--- src/rtl/bc_temporizador_if.sv ---
// Host-side bundle of bc_temporizador: start/abort/auto/load value in, counter status out.
// Signal suffixes are taken from the timer's point of view.
interface bc_temporizador_if #(
  parameter int WIDTH = 8
);
  logic             start_i;
  logic             abort_i;
  logic             auto_i;
  logic [WIDTH-1:0] valor_i;
  logic [WIDTH-1:0] cont_o;
  logic [7:0]       voltas_o;
  logic             ocupado_o;
  logic             pronto_o;
  logic             fim_o;

  modport master (
    output start_i, abort_i, auto_i, valor_i,
    input  cont_o, voltas_o, ocupado_o, pronto_o, fim_o
  );

  modport slave (
    input  start_i, abort_i, auto_i, valor_i,
    output cont_o, voltas_o, ocupado_o, pronto_o, fim_o
  );
endinterface

--- src/rtl/bc_temporizador.sv ---
// Programmable countdown timer with optional auto-reload and saturating period counter.
// Optional feature: define BC_PRESCALER_EN to decrement once every PRESC cycles.
//
// state      | meaning
// OCIOSO     | idle, waiting for start
// CARGA      | load cont from valor, clear prescaler
// DECREMENTA | count down one step per tick
// FIM        | completion cycle, fim high, count the period
module bc_temporizador #(
  parameter int WIDTH = 8,
  parameter int PRESC = 4
) (
  input  logic                clk_i,
  input  logic                rst_ni,
  bc_temporizador_if.slave    bus
);

  typedef enum logic [1:0] {
    OCIOSO     = 2'b00,
    CARGA      = 2'b01,
    DECREMENTA = 2'b10,
    FIM        = 2'b11
  } estado_t;

  if (WIDTH < 2 || PRESC < 1) begin : g_param_err
    $error("bc_temporizador: WIDTH must be >= 2 and PRESC >= 1");
  end

  estado_t          state_q, state_d;
  logic [WIDTH-1:0] cont_q, cont_d;
  logic [7:0]       voltas_q, voltas_d;
  logic             tick;

`ifdef BC_PRESCALER_EN
  localparam int PW = $clog2(PRESC + 1);
  localparam logic [PW-1:0] PRESC_TOP = PW'(PRESC - 1);

  logic [PW-1:0] presc_q, presc_d;

  assign tick = (presc_q == PRESC_TOP);

  always_comb begin
    presc_d = presc_q;
    if (state_q == CARGA) begin
      presc_d = '0;
    end else if (state_q == DECREMENTA) begin
      presc_d = tick ? '0 : presc_q + PW'(1);
    end
  end

  always_ff @(posedge clk_i or negedge rst_ni) begin
    if (!rst_ni) presc_q <= '0;
    else         presc_q <= presc_d;
  end
`else
  assign tick = 1'b1;
`endif

  always_ff @(posedge clk_i or negedge rst_ni) begin
    if (!rst_ni) begin
      state_q  <= OCIOSO;
      cont_q   <= '0;
      voltas_q <= '0;
    end else begin
      state_q  <= state_d;
      cont_q   <= cont_d;
      voltas_q <= voltas_d;
    end
  end

  // abort wins over every transition out of a busy state
  always_comb begin
    state_d = state_q;
    case (state_q)
      OCIOSO:     if (bus.start_i && !bus.abort_i) state_d = CARGA;
      CARGA:      if (bus.abort_i)                 state_d = OCIOSO;
                  else if (bus.valor_i == '0)      state_d = FIM;
                  else                             state_d = DECREMENTA;
      DECREMENTA: if (bus.abort_i)                 state_d = OCIOSO;
                  else if (tick && cont_q == WIDTH'(1)) state_d = FIM;
      FIM:        if (bus.abort_i)                 state_d = OCIOSO;
                  else if (bus.auto_i)             state_d = CARGA;
                  else                             state_d = OCIOSO;
      default:                                     state_d = OCIOSO;
    endcase
  end

  always_comb begin
    cont_d   = cont_q;
    voltas_d = voltas_q;
    case (state_q)
      OCIOSO: if (bus.start_i && !bus.abort_i) voltas_d = '0;
      CARGA:  cont_d = bus.abort_i ? '0 : bus.valor_i;
      DECREMENTA: begin
        if (bus.abort_i)                   cont_d = '0;
        else if (tick && cont_q != '0)     cont_d = cont_q - WIDTH'(1);
      end
      FIM: begin
        if (bus.abort_i)                   cont_d = '0;
        else if (voltas_q != 8'hFF)        voltas_d = voltas_q + 8'd1;
      end
      default: ;
    endcase
  end

  always_comb begin
    bus.cont_o    = cont_q;
    bus.voltas_o  = voltas_q;
    bus.pronto_o  = (state_q == OCIOSO);
    bus.ocupado_o = (state_q != OCIOSO);
    bus.fim_o     = (state_q == FIM);
  end

endmodule

--- src/flat_wrapper.sv ---
// flat-port wrapper written by rule: the top's interface ports become plain ports
module bc_temporizador_flat 
#(
  parameter int WIDTH = 8,
  parameter int PRESC = 4
)
  (clk_i, rst_ni, bus_start_i, bus_abort_i, bus_auto_i, bus_valor_i, bus_cont_o, bus_voltas_o, bus_ocupado_o, bus_pronto_o, bus_fim_o);
  bc_temporizador_if #(.WIDTH(WIDTH)) bus_i ();
  input  logic clk_i;
  input  logic rst_ni;
  input wire logic [$bits(bus_i.start_i)-1:0] bus_start_i;
  input wire logic [$bits(bus_i.abort_i)-1:0] bus_abort_i;
  input wire logic [$bits(bus_i.auto_i)-1:0] bus_auto_i;
  input wire logic [$bits(bus_i.valor_i)-1:0] bus_valor_i;
  output wire logic [$bits(bus_i.cont_o)-1:0] bus_cont_o;
  output wire logic [$bits(bus_i.voltas_o)-1:0] bus_voltas_o;
  output wire logic [$bits(bus_i.ocupado_o)-1:0] bus_ocupado_o;
  output wire logic [$bits(bus_i.pronto_o)-1:0] bus_pronto_o;
  output wire logic [$bits(bus_i.fim_o)-1:0] bus_fim_o;
  assign bus_i.start_i = bus_start_i;
  assign bus_i.abort_i = bus_abort_i;
  assign bus_i.auto_i = bus_auto_i;
  assign bus_i.valor_i = bus_valor_i;
  assign bus_cont_o = bus_i.cont_o;
  assign bus_voltas_o = bus_i.voltas_o;
  assign bus_ocupado_o = bus_i.ocupado_o;
  assign bus_pronto_o = bus_i.pronto_o;
  assign bus_fim_o = bus_i.fim_o;
  bc_temporizador #(.WIDTH(WIDTH), .PRESC(PRESC)) u_core (.clk_i(clk_i), .rst_ni(rst_ni), .bus(bus_i));
endmodule
--- config.mk ---
export PLATFORM = ihp-sg13g2
export DESIGN_NAME = bc_temporizador_flat
export DESIGN_NICKNAME = d
export VERILOG_FILES = /design/src/rtl/bc_temporizador_if.sv /design/src/rtl/bc_temporizador.sv /design/src/flat_wrapper.sv
export SDC_FILE = /design/constraint.sdc
export NUM_CORES = 1
export LEC_CHECK = 0
export BUFFER_PORTS_ARGS = -buffer_cell sg13g2_buf_4
export CORE_AREA = 20 20 83 86
export CTS_BUF_LIST = sg13g2_buf_16
export DETAILED_ROUTE_END_ITERATION = 8
export DIE_AREA = 0 0 103 106
export GPL_TIMING_DRIVEN = 0
export HOLD_SLACK_MARGIN = 0.06
export PLACE_DENSITY = 0.81
export SETUP_SLACK_MARGIN = 0.1
export SLEW_MARGIN = 20
export SYNTH_ARGS = -nofsm -noshare
export SYNTH_HDL_FRONTEND = slang
export SYNTH_SLANG_ARGS = --single-unit
--- constraint.sdc ---
create_clock -name clk_i -period 1.5 [get_ports clk_i]
set_input_delay 0 -clock clk_i [delete_from_list [all_inputs] [get_ports clk_i]]
set_output_delay 0 -clock clk_i [all_outputs]
set_load 0.02 [all_outputs]
# After elaboration in Yosys (flattened, before gate mapping)
# Cells that the tools add are included.
# op_classes
addsub	2
eq_ne	11
n_mux	17
n_reduce_logical	11
# ops
op	count
two-way mux 8 bit	7
one-hot mux 8 bit (3 select lines)	1
one-hot mux 8 bit (2 select lines)	1
two-way mux 2 bit	5
adder 8 x 1 -> 8 bit, second input constant	1
equality test 8 x 1 -> 1 bit, second input constant	1
logical NOT 8 bit	1
inequality test 8 bit, second input constant	1
one-hot mux 2 bit (4 select lines)	1
nonzero test 8 bit	1
subtractor 8 x 1 -> 8 bit, second input constant	1
inequality test 3 x 2 -> 1 bit, second input constant	2
equality test 2 bit, second input constant	2
inequality test 2 x 1 -> 1 bit, second input constant	2
inequality test 2 bit, second input constant	2
AND reduction 4 bit	1
nonzero test 2 bit	2
AND reduction 3 bit	1
nonzero test 3 bit	1
equality test 2 x 1 -> 1 bit, second input constant	1
logical NOT 2 bit	1
two-way mux 1 bit	2
AND reduction 2 bit	1
logical AND 1 bit	1
logical NOT 1 bit	1
# word_totals
register_bits	18
in_bits	13
out_inout_bits	19
wordCells	44

# Longest topological paths before layout
# Gate-level depths: netlist of run 1.
# logic_depth
ltp_word	4
mapped_depth	6
ltp_nobuf	4

# Worst setup path before layout of run 1
# Ideal clock, no wire load.
# synth_timing
path_kind	register to register
startpoint	register u_core.cont_q[4] (netlist: u_core.bus.cont_o[4])
endpoint	register u_core.state_q[0]
setup_ns	0.124
t_arrival_ns	0.872
required_time_ns	1.376
path_slack_ns	0.504
path_stages_with_launch	5
synth_period_minus_slack_ns	0.996
path_cell_list	dfrbpq_1 or4_1 nor4_2 mux4_1 nor2b_1
# synth_via
elab_chain_cells	3
# synth_rtl
item	line	source
from (decl)	bc_temporizador.sv:30	logic [WIDTH-1:0] cont_q, cont_d;
from (signal assigned)	bc_temporizador.sv:66	cont_q <= cont_d;
equality test 8 x 1 -> 1 bit	bc_temporizador.sv:80	else if (tick && cont_q == WIDTH'(1)) state_d = FIM;
inequality test 3 x 2 -> 1 bit (no source line)	-	
AND reduction 2 bit (no source line)	-	
to (signal assigned)	bc_temporizador.sv:65	state_q <= state_d;
to (decl)	bc_temporizador.sv:29	estado_t state_q, state_d;
# Every way passes these cells.
# A chain may end at the register's enable or synchronous reset.

# Final worst setup path of run 1
# layout_timing
startpoint	register u_core.state_q[0]
endpoint	register u_core.cont_q[5] (netlist: u_core.bus.cont_o[5])
# layout_via
elab_chain_cells	3
# layout_rtl
item	line	source
equality test 2 bit or equality test 2 x 1 -> 1 bit (tied branches)	bc_temporizador.sv:91	case (state_q)
inequality test 3 x 2 -> 1 bit (no source line), or another cell as far along	-	
AND reduction 3 bit (no source line)	-	
# Parallel ways exist; a longest one is shown, timed or not.

==> impl_metrics.json, run 1 <==
{
  "initial_core_util_pct": 56.8,
  "dr_wl_metal4_um": 286,
  "combPwrFrac_pct": 21.5,
  "drt-total-wl_um": 4870,
  "yosysWarningCount": 1,
  "vdd.ir_drop.worst_mv": 9.81,
  "total_leakage_power_uw": 0.0789,
  "drc_errors": 0,
  "wl_per_cell_um": 25.8,
  "tightest_slew_ns": 0.290,
  "rr_startpoint": "u_core.state_q[0]",
  "syn-num-nets": 157,
  "cts_setup_buffers": 0,
  "period_share_pct": 86.6,
  "finalSetupViolCount": 0,
  "cts_tree": "done",
  "syn_inst": 144,
  "final_net_count": 202,
  "tapCellCount": 0,
  "rrSetupSlack_ns": 0.20,
  "max-cap-violations": 0,
  "wirelength_metal2_um": 2560,
  "synth-seq-cells": 18,
  "worstReg2RegEnd": "u_core.bus.cont_o[5]",
  "htreeDepth": 2,
  "grt_max_degree": 9,
  "track_usage_pct": 6.63,
  "hpwl_um": 3780,
  "dr_wl_metal3_um": 2030,
  "reg2reg_depth": 6,
  "die_width_um": 103,
  "fp.coreArea_mm2": 0.00377,
  "antenna_left": 0,
  "cts_made_buffers": 5,
  "drv_fanout": 0,
  "p_switching_uw": 435,
  "crit_start": "u_core.state_q[0]",
  "antenna_found_initial": 0,
  "diodes": 0,
  "clkTransAtPathRegs_ns": 0.02,
  "power_frac_seq_pct": 43.4,
  "power_density_mw_per_mm2": 643,
  "fin_crit_ns": 1.30,
  "clk_latency_ns": 0.13,
  "grt_pass1_vias": 1216,
  "worst_path_largest_cell_delay_ns": 0.27,
  "fin_skew_ns": 0.000594,
  "critPathMaxFanout": 8,
  "relSlewSlack_pct": 88.4,
  "die_h_um": 106,
  "top_layer": "Metal4",
  "num_rows": 16,
  "num_vias": 1229,
  "first_pass_iters": 4,
  "clk_root_buffer_cell": "buf_16",
  "place_inst": 179,
  "avgViaCountPerCell": 6.50,
  "area_delta_synth_final_pct": 35.4,
  "syn_avg_cell_area_um2": 14.9,
  "drt_iter0_markers": 138,
  "cp_data_arrival_time_ns": 1.31,
  "crit_path_end_kind": "flop",
  "power.share.switching_pct": 23.3,
  "max_freq_mhz": 770,
  "drive_above_1_share_pct": 24.3,
  "hold_viol": 0,
  "n_fill_cell": 167,
  "power_uw": 1860,
  "cp.required_ns": 1.51,
  "holdCritPathClass": "in2reg",
  "startpoint_type": "flop",
  "io_buffers": 30,
  "status": "finished, final reports clean",
  "final_cells": 189,
  "finalMaxSlewViolations": 0,
  "clk_path_buf_depth": 2,
  "cp_cell_sequence": "buf_16 > buf_1 > nor2b_2 > nand4_1 > a221oi_1 > nand2b_1",
  "io_pins": 32,
  "power.share.clock_pct": 35.1,
  "grt_pass1_wl_um": 7860,
  "synth_cell_types": 30,
  "cp-endpoint": "u_core.bus.cont_o[5]",
  "critical_path_class": "reg2reg",
  "syn-cell-area_mm2": 0.00214,
  "rsz0062_at_grt": "false",
  "seq_area_frac_synth_pct": 41.2,
  "dieArea_mm2": 0.0109,
  "internal_power_uw": 1430,
  "grt_overflow": 0,
  "gp_congestion": 0.515,
  "clock-sinks": 18,
  "critPathSlowestCell": "nand4_1",
  "setup-tns-final_ns": 0
}
## stage by stage
stage | hold slack, ns | worst slack, ns | area, µm² | utilization [%]
2_1_floorplan | 0.0956 | 0.504 | 2140 | -
3_3_place_gp | 0.178 | 0.414 | 2580 | 68.3
3_5_place_dp | 0.184 | 0.231 | 2610 | 69.3
4_1_cts | 0.0886 | 0.224 | 2900 | 76.9
5_1_grt | 0.105 | 0.120 | 2900 | 76.9
6_report | 0.0916 | 0.201 | 2900 | 76.9
## layout make-up
class                      count  area [µm²]  share of cell area (%)
clock buffer                   5         227                    7.82
clock inverter                 2        10.9                   0.375
timing repair buffer          38         521                    17.9
sequential                    18         882                    30.4
multi-input combinational    111        1120                    38.6
buffer                         7        96.2                    3.31
inverter                       8        43.5                    1.50
## kinds of logic (layout without fill, tap and decap cells)
kind of cell / Yosys count / count (layout) / synth area share (%)
AO/OA/AOI/OAI: 39 / 39 / 19.0
buffers and inverters: 15 / 60 / 6.52
flip-flops: 18 / 18 / 41.2
multiplexers: 1 / 1 / 1.78
AND/OR/NAND/NOR: 71 / 71 / 31.5
## cells in the mapped netlist
cell type  number  area, µm²
nor4_2          1       21.8
mux4_1          1       38.1
nor2_2          2       21.8
and2_1          5       45.4
nand4_1         5       54.4
buf_16          1       45.4
nor2_1          9       65.3
nand3_1         5       45.4
nor4_1          4       43.5
a21oi_2         1       14.5
or2_1           3       27.2
nand3b_1        1       12.7
a21oi_1         5       45.4
buf_2           4       36.3
dfrbpq_1       18        882
inv_1           8       43.5
and4_1          2       29.0
a221oi_1        1       14.5
and3_1          1       12.7
nor3_2          1       16.3
a22oi_1         4       43.4
a21o_1         10        127
nand2_1        14        102
or4_1           2       29.0
nor2b_1         4       36.3
nor2b_2         1       12.7
o21ai_1        18        163
buf_1           2       14.5
nor3_1          6       54.4
nand2b_1        5       45.4
## worst max-delay path: cells and delay by family (launching register included)
| family | cells | cell delay (ns) |
|---|---|---|
| and+or+nand+nor | 3 | 0.53 |
| DFF | 1 | 0.22 |
| AOI/OAI and AO/OA | 1 | 0.20 |
| buffers and inverters | 2 | 0.24 |
## worst min path at each step
stage / from / endpoint / cells past startpoint
after floorplan: rst_ni / u_core.bus.cont_o[0] / 0
after global placement: bus_valor_i[7] / u_core.bus.cont_o[7] / 3
after detailed placement: bus_valor_i[7] / u_core.bus.cont_o[7] / 3
after CTS: bus_valor_i[1] / u_core.bus.cont_o[1] / 3
after global routing: bus_valor_i[1] / u_core.bus.cont_o[1] / 3
final: bus_valor_i[1] / u_core.bus.cont_o[1] / 3
## flip-flops by register name, indices dropped and copies added (netlist names)
signal and count:
u_core.state_q 2, u_core.bus.voltas_o 8, u_core.bus.cont_o 8
## repair_timing
action / CTS / global route
hold endpoints to repair: 4 / 0
resized for setup: 0 / 0
hold buffers: 3 / 0
## power groups by stage
stage          logic [µW]  clock network, µW  registers (µW)
5_1_grt               435                680             818
3_3_place_gp          385                  0             810
2_1_floorplan         202                  0             834
6_report              401                654             809
3_5_place_dp          397                  0             811
4_1_cts               403                662             808
## placed cells by master (no fill, tap or decap), types with 4 or more instances in the layout
cell type,n
a21o_1,10
nand4_1,5
nand2_1,14
o21ai_1,18
buf_16,6
nor2b_1,4
and2_1,5
inv_1,10
a22oi_1,4
nand3_1,5
buf_1,7
nor3_1,6
nor2_1,9
nor4_1,4
buf_4,30
a21oi_1,5
nand2b_1,5
buf_2,4
dfrbpq_1,18
## metal layers
layer | GRT usage (%) | vias to the layer above
Metal1 | - | 620
Metal2 | 19.3 | 552
Metal3 | 8.85 | 57
Metal4 | 0 | 0
Metal5 | 0 | -
Power figures use the tool's default switching activity.
==> run 2, diff against run 1 <==
--- a/config.mk
+++ b/config.mk
@@ -13,6 +13,7 @@
 export GPL_TIMING_DRIVEN = 0
 export HOLD_SLACK_MARGIN = 0.06
 export PLACE_DENSITY = 0.81
+export RECOVER_POWER = 50
 export SETUP_SLACK_MARGIN = 0.1
 export SLEW_MARGIN = 20
 export SYNTH_ARGS = -nofsm -noshare
==> impl_metrics.json, run 2 (synthesis gave the netlist of run 1 again) <==
{
  "status": "finished, final reports clean",
  "gp_congestion": 0.515,
  "setup-tns-final_ns": 0,
  "cp.required_ns": 1.51,
  "startpoint_type": "flop",
  "htreeDepth": 2,
  "io_buffers": 30,
  "drc_errors": 0,
  "grt_overflow": 0,
  "mostFrequentLayoutCells": "25 x buf_1, 18 x o21ai_1, 18 x dfrbpq_1",
  "clk_latency_ns": 0.13,
  "tapCellCount": 0,
  "num_vias": 1228,
  "cp_data_arrival_time_ns": 1.30,
  "rsz0062_at_grt": "false",
  "fin_ws_ns": 0.214,
  "post-route-util_pct": 73.4,
  "hold_end": "u_core.bus.cont_o[1]",
  "max-cap-violations": 0,
  "antenna_left": 0,
  "die_width_um": 103,
  "worstReg2RegEnd": "u_core.bus.cont_o[5]",
  "dr_wl_metal4_um": 226,
  "critPathMaxFanout": 8,
  "rr_startpoint": "u_core.state_q[0]",
  "clock-sinks": 18,
  "drt-total-wl_um": 4860,
  "clk_path_buf_depth": 2,
  "initial_core_util_pct": 56.8,
  "reg2reg_depth": 6,
  "holdCritPathClass": "in2reg",
  "layout_commonest_cell": "buf_1",
  "crit_path_end_kind": "flop",
  "cts_made_buffers": 5,
  "grt_pass1_vias": 1216,
  "num_rows": 16,
  "cts_setup_buffers": 0,
  "period_share_pct": 85.7,
  "critical_path_class": "reg2reg",
  "die_h_um": 106,
  "placed_area_mm2": 0.00261,
  "tightest_slew_ns": 0.294,
  "fin_crit_ns": 1.29,
  "grt_pass1_wl_um": 7860,
  "avgViaCountPerCell": 6.50,
  "max_freq_mhz": 778,
  "worstHoldStart": "bus_valor_i[1]",
  "io_pins": 32,
  "dr_wl_metal3_um": 2040,
  "hold_buffers": 3,
  "vdd.ir_drop.worst_mv": 9.75,
  "place_ws_ns": 0.231,
  "diodes": 0,
  "wirelength_metal2_um": 2590,
  "total_leakage_power_uw": 0.0817,
  "fin_skew_ns": 0.000821,
  "relSlewSlack_pct": 88.3,
  "area_delta_synth_final_pct": 29.3,
  "hold_viol": 0,
  "wl_per_cell_um": 25.7,
  "grt_max_degree": 9,
  "drv_fanout": 0,
  "drive_above_1_share_pct": 14.8,
  "finalMaxSlewViolations": 0,
  "drt_iter0_markers": 138,
  "worstHoldPathCells": 3,
  "finalSetupViolCount": 0,
  "power_density_mw_per_mm2": 656,
  "rrSetupSlack_ns": 0.21,
  "track_usage_pct": 6.63,
  "hpwl_um": 3780,
  "antenna_found_initial": 0,
  "first_pass_iters": 4,
  "fin_area_mm2": 0.00277,
  "clk_root_buffer_cell": "buf_16",
  "clkTransAtPathRegs_ns": 0.02,
  "fp.coreArea_mm2": 0.00377,
  "cts_tree": "done",
  "final_net_count": 202,
  "dieArea_mm2": 0.0109,
  "cts_resized": 0
}
run 2: cell count changes in the layout (fill, tap and decap cells not counted):
cell	previous run	this run
buf_4	30	12
buf_1	7	25
run 2: metal layers:
metal / vias to the layer above / global-route usage [%] / share of wire (%)
Metal3: 47 / 8.85 / 42
Metal1: 619 / - / -
Metal4: 0 / 0 / 4.7
Metal2: 562 / 19.3 / 53
Metal5: - / 0 / 0
run 2: worst max path at each step:
stage	from	endpoint	slack [ns]	cells past startpoint
2_1_floorplan	u_core.bus.cont_o[4]	u_core.state_q[0]	0.50	4
3_3_place_gp	u_core.state_q[0]	u_core.bus.cont_o[5]	0.41	5
3_5_place_dp	u_core.state_q[0]	u_core.bus.cont_o[5]	0.23	6
4_1_cts	u_core.state_q[0]	u_core.bus.cont_o[5]	0.22	6
5_1_grt	u_core.state_q[0]	u_core.bus.cont_o[5]	0.12	6
6_report	u_core.state_q[0]	u_core.bus.cont_o[5]	0.21	6
run 2: layout make-up:
class / count / area, µm²
plain buffers: 7 / 96.2
clock buffers: 5 / 227
clock inverters: 2 / 10.9
fillers: 182 / 1000
inverters: 8 / 43.5
multi-input cells: 111 / 1120
flip-flops and latches: 18 / 882
repair buffers: 38 / 390
run 2: through the flow:
| step | hold slack, ns | cells | total power (µW) |
|---|---|---|---|
| 2_1_floorplan | 0.0956 | 144 | 1040 |
| 3_3_place_gp | 0.178 | 174 | 1200 |
| 3_5_place_dp | 0.184 | 179 | 1210 |
| 4_1_cts | 0.0886 | 189 | 1870 |
| 5_1_grt | 0.105 | 189 | 1890 |
| 6_report | 0.0916 | 189 | 1820 |
run 2: report_power, final:
group / internal [µW] / switching (µW)
clock network: 488 / 165
registers: 747 / 58.6
logic: 152 / 207
run 2: critical path, cell delays in order (launching register included):
cell      delay [ns]
dfrbpq_1        0.22
buf_16          0.10
buf_1           0.14
nor2b_2         0.15
nand4_1         0.26
a221oi_1        0.20
nand2b_1        0.10
==> run 3, diff against run 2 <==
--- a/config.mk
+++ b/config.mk
@@ -13,7 +13,7 @@
 export GPL_TIMING_DRIVEN = 0
 export HOLD_SLACK_MARGIN = 0.06
 export PLACE_DENSITY = 0.81
-export RECOVER_POWER = 50
+export RECOVER_POWER = 25
 export SETUP_SLACK_MARGIN = 0.1
 export SLEW_MARGIN = 20
 export SYNTH_ARGS = -nofsm -noshare
==> impl_metrics.json, run 3 (synthesis gave the netlist of run 1 again) <==
{
  "setup-tns-final_ns": 0,
  "power.share.switching_pct": 23.6,
  "rrSetupSlack_ns": 0.21,
  "drv_fanout": 0,
  "avgViaCountPerCell": 6.54,
  "fp.coreArea_mm2": 0.00377,
  "grt_pass1_vias": 1216,
  "max_freq_mhz": 774,
  "area_delta_synth_final_pct": 31.3,
  "period_share_pct": 86.1,
  "combPwrFrac_pct": 20.5,
  "finalMaxSlewViolations": 0,
  "grt_pass1_wl_um": 7860,
  "cts_tree": "done",
  "power_uw": 1840,
  "final_net_count": 202,
  "worstHoldStart": "bus_valor_i[1]",
  "track_usage_pct": 6.63,
  "cts_resized": 0,
  "total_leakage_power_uw": 0.0809,
  "grt_overflow": 0,
  "reg2reg_depth": 6,
  "dr_wl_metal4_um": 304,
  "clk_latency_ns": 0.13,
  "htreeDepth": 2,
  "gp_congestion": 0.515,
  "num_rows": 16,
  "rsz0062_at_grt": "false",
  "mostFrequentLayoutCells": "19 x buf_1, 18 x o21ai_1, 18 x buf_4, 18 x dfrbpq_1, 14 x nand2_1",
  "tapCellCount": 0,
  "status": "finished, final reports clean",
  "cp_data_arrival_time_ns": 1.31,
  "diodes": 0,
  "drive_above_1_share_pct": 18.0,
  "critPathMaxFanout": 8,
  "holdCritPathClass": "in2reg",
  "finalSetupViolCount": 0,
  "fin_skew_ns": 0.000610,
  "vdd.ir_drop.worst_mv": 9.81,
  "clk_path_buf_depth": 2,
  "die_h_um": 106,
  "worstReg2RegEnd": "u_core.bus.cont_o[5]",
  "drc_errors": 0,
  "antenna_found_initial": 0,
  "crit_path_end_kind": "flop",
  "first_pass_iters": 4,
  "hold_end": "u_core.bus.cont_o[1]",
  "dr_wl_metal3_um": 2010,
  "antenna_left": 0,
  "cts_made_buffers": 5,
  "die_width_um": 103,
  "max-cap-violations": 0,
  "relSlewSlack_pct": 88.8,
  "rr_startpoint": "u_core.state_q[0]",
  "clock-sinks": 18,
  "internal_power_uw": 1410,
  "fin_crit_ns": 1.29,
  "power_frac_seq_pct": 43.9,
  "clk_root_buffer_cell": "buf_16",
  "startpoint_type": "flop",
  "power_density_mw_per_mm2": 653,
  "drt_iter0_markers": 152,
  "wl_per_cell_um": 25.6,
  "hpwl_um": 3780,
  "io_buffers": 30,
  "wirelength_metal2_um": 2530,
  "p_switching_uw": 433,
  "tightest_slew_ns": 0.282,
  "initial_core_util_pct": 56.8,
  "clkTransAtPathRegs_ns": 0.02,
  "power.share.clock_pct": 35.6,
  "grt_max_degree": 9,
  "num_vias": 1237,
  "cp.required_ns": 1.51,
  "hold_viol": 0,
  "io_pins": 32,
  "dieArea_mm2": 0.0109,
  "worstHoldPathCells": 3,
  "layout_commonest_cell": "buf_1",
  "drt-total-wl_um": 4850,
  "critical_path_class": "reg2reg",
  "top_layer": "Metal4"
}
==> run 3: cell types whose count changed in the layout (fill, tap and decap cells not counted) <==
cell | previous run | this run
buf_1 | 25 | 19
buf_4 | 12 | 18
==> run 3: area by class of cell <==
cell class | count | area, µm²
Multi-Input combinational cell | 111 | 1120
Fill cell | 176 | 960
Sequential cell | 18 | 882
Timing Repair Buffer | 38 | 434
Clock buffer | 5 | 227
Buffer | 7 | 96.2
Inverter | 8 | 43.5
Clock inverter | 2 | 10.9
==> run 3: through the flow <==
step	setup WS, ns	hold slack, ns	util (%)	area, µm²	std cells
after global routing	0.120	0.105	74.6	2810	189
after CTS	0.224	0.0886	76.9	2900	189
after floorplan	0.504	0.0956	-	2140	144
final	0.208	0.0915	74.6	2810	189
after detailed placement	0.231	0.184	69.3	2610	179
after global placement	0.414	0.178	68.3	2580	174
==> run 3: power groups by stage <==
| stage | Sequential (µW) | Clock, µW | Combinational [µW] |
|---|---|---|---|
| after global placement | 810 | 0 | 385 |
| after detailed placement | 811 | 0 | 397 |
| after global routing | 815 | 680 | 411 |
| final | 806 | 655 | 378 |
| after CTS | 808 | 662 | 403 |
| after floorplan | 834 | 0 | 202 |
==> run 3: per-layer routing <==
layer   up-vias  global-route usage (%)
Metal3       59                    8.85
Metal2      558                    19.3
Metal4        0                       0
Metal5        -                       0
Metal1      620                       -
==> run 3: how the worst max path moves through the flow <==
stage / from / to / slack [ns] / depth (start not counted)
3_3_place_gp: u_core.state_q[0] / u_core.bus.cont_o[5] / 0.41 / 5
2_1_floorplan: u_core.bus.cont_o[4] / u_core.state_q[0] / 0.50 / 4
4_1_cts: u_core.state_q[0] / u_core.bus.cont_o[5] / 0.22 / 6
5_1_grt: u_core.state_q[0] / u_core.bus.cont_o[5] / 0.12 / 6
3_5_place_dp: u_core.state_q[0] / u_core.bus.cont_o[5] / 0.23 / 6
6_report: u_core.state_q[0] / u_core.bus.cont_o[5] / 0.21 / 6
==> run 3: timing repair <==
action,CTS,global route
hold buffers,3,0
setup buffers,0,0
endpoints found under the hold margin,4,0
==> run 3: worst max-delay path, cell delays in order (launching register included) <==
cell and delay (ns):
dfrbpq_1 0.22, buf_16 0.10, buf_1 0.14, nor2b_2 0.16, nand4_1 0.27, a221oi_1 0.20, nand2b_1 0.10
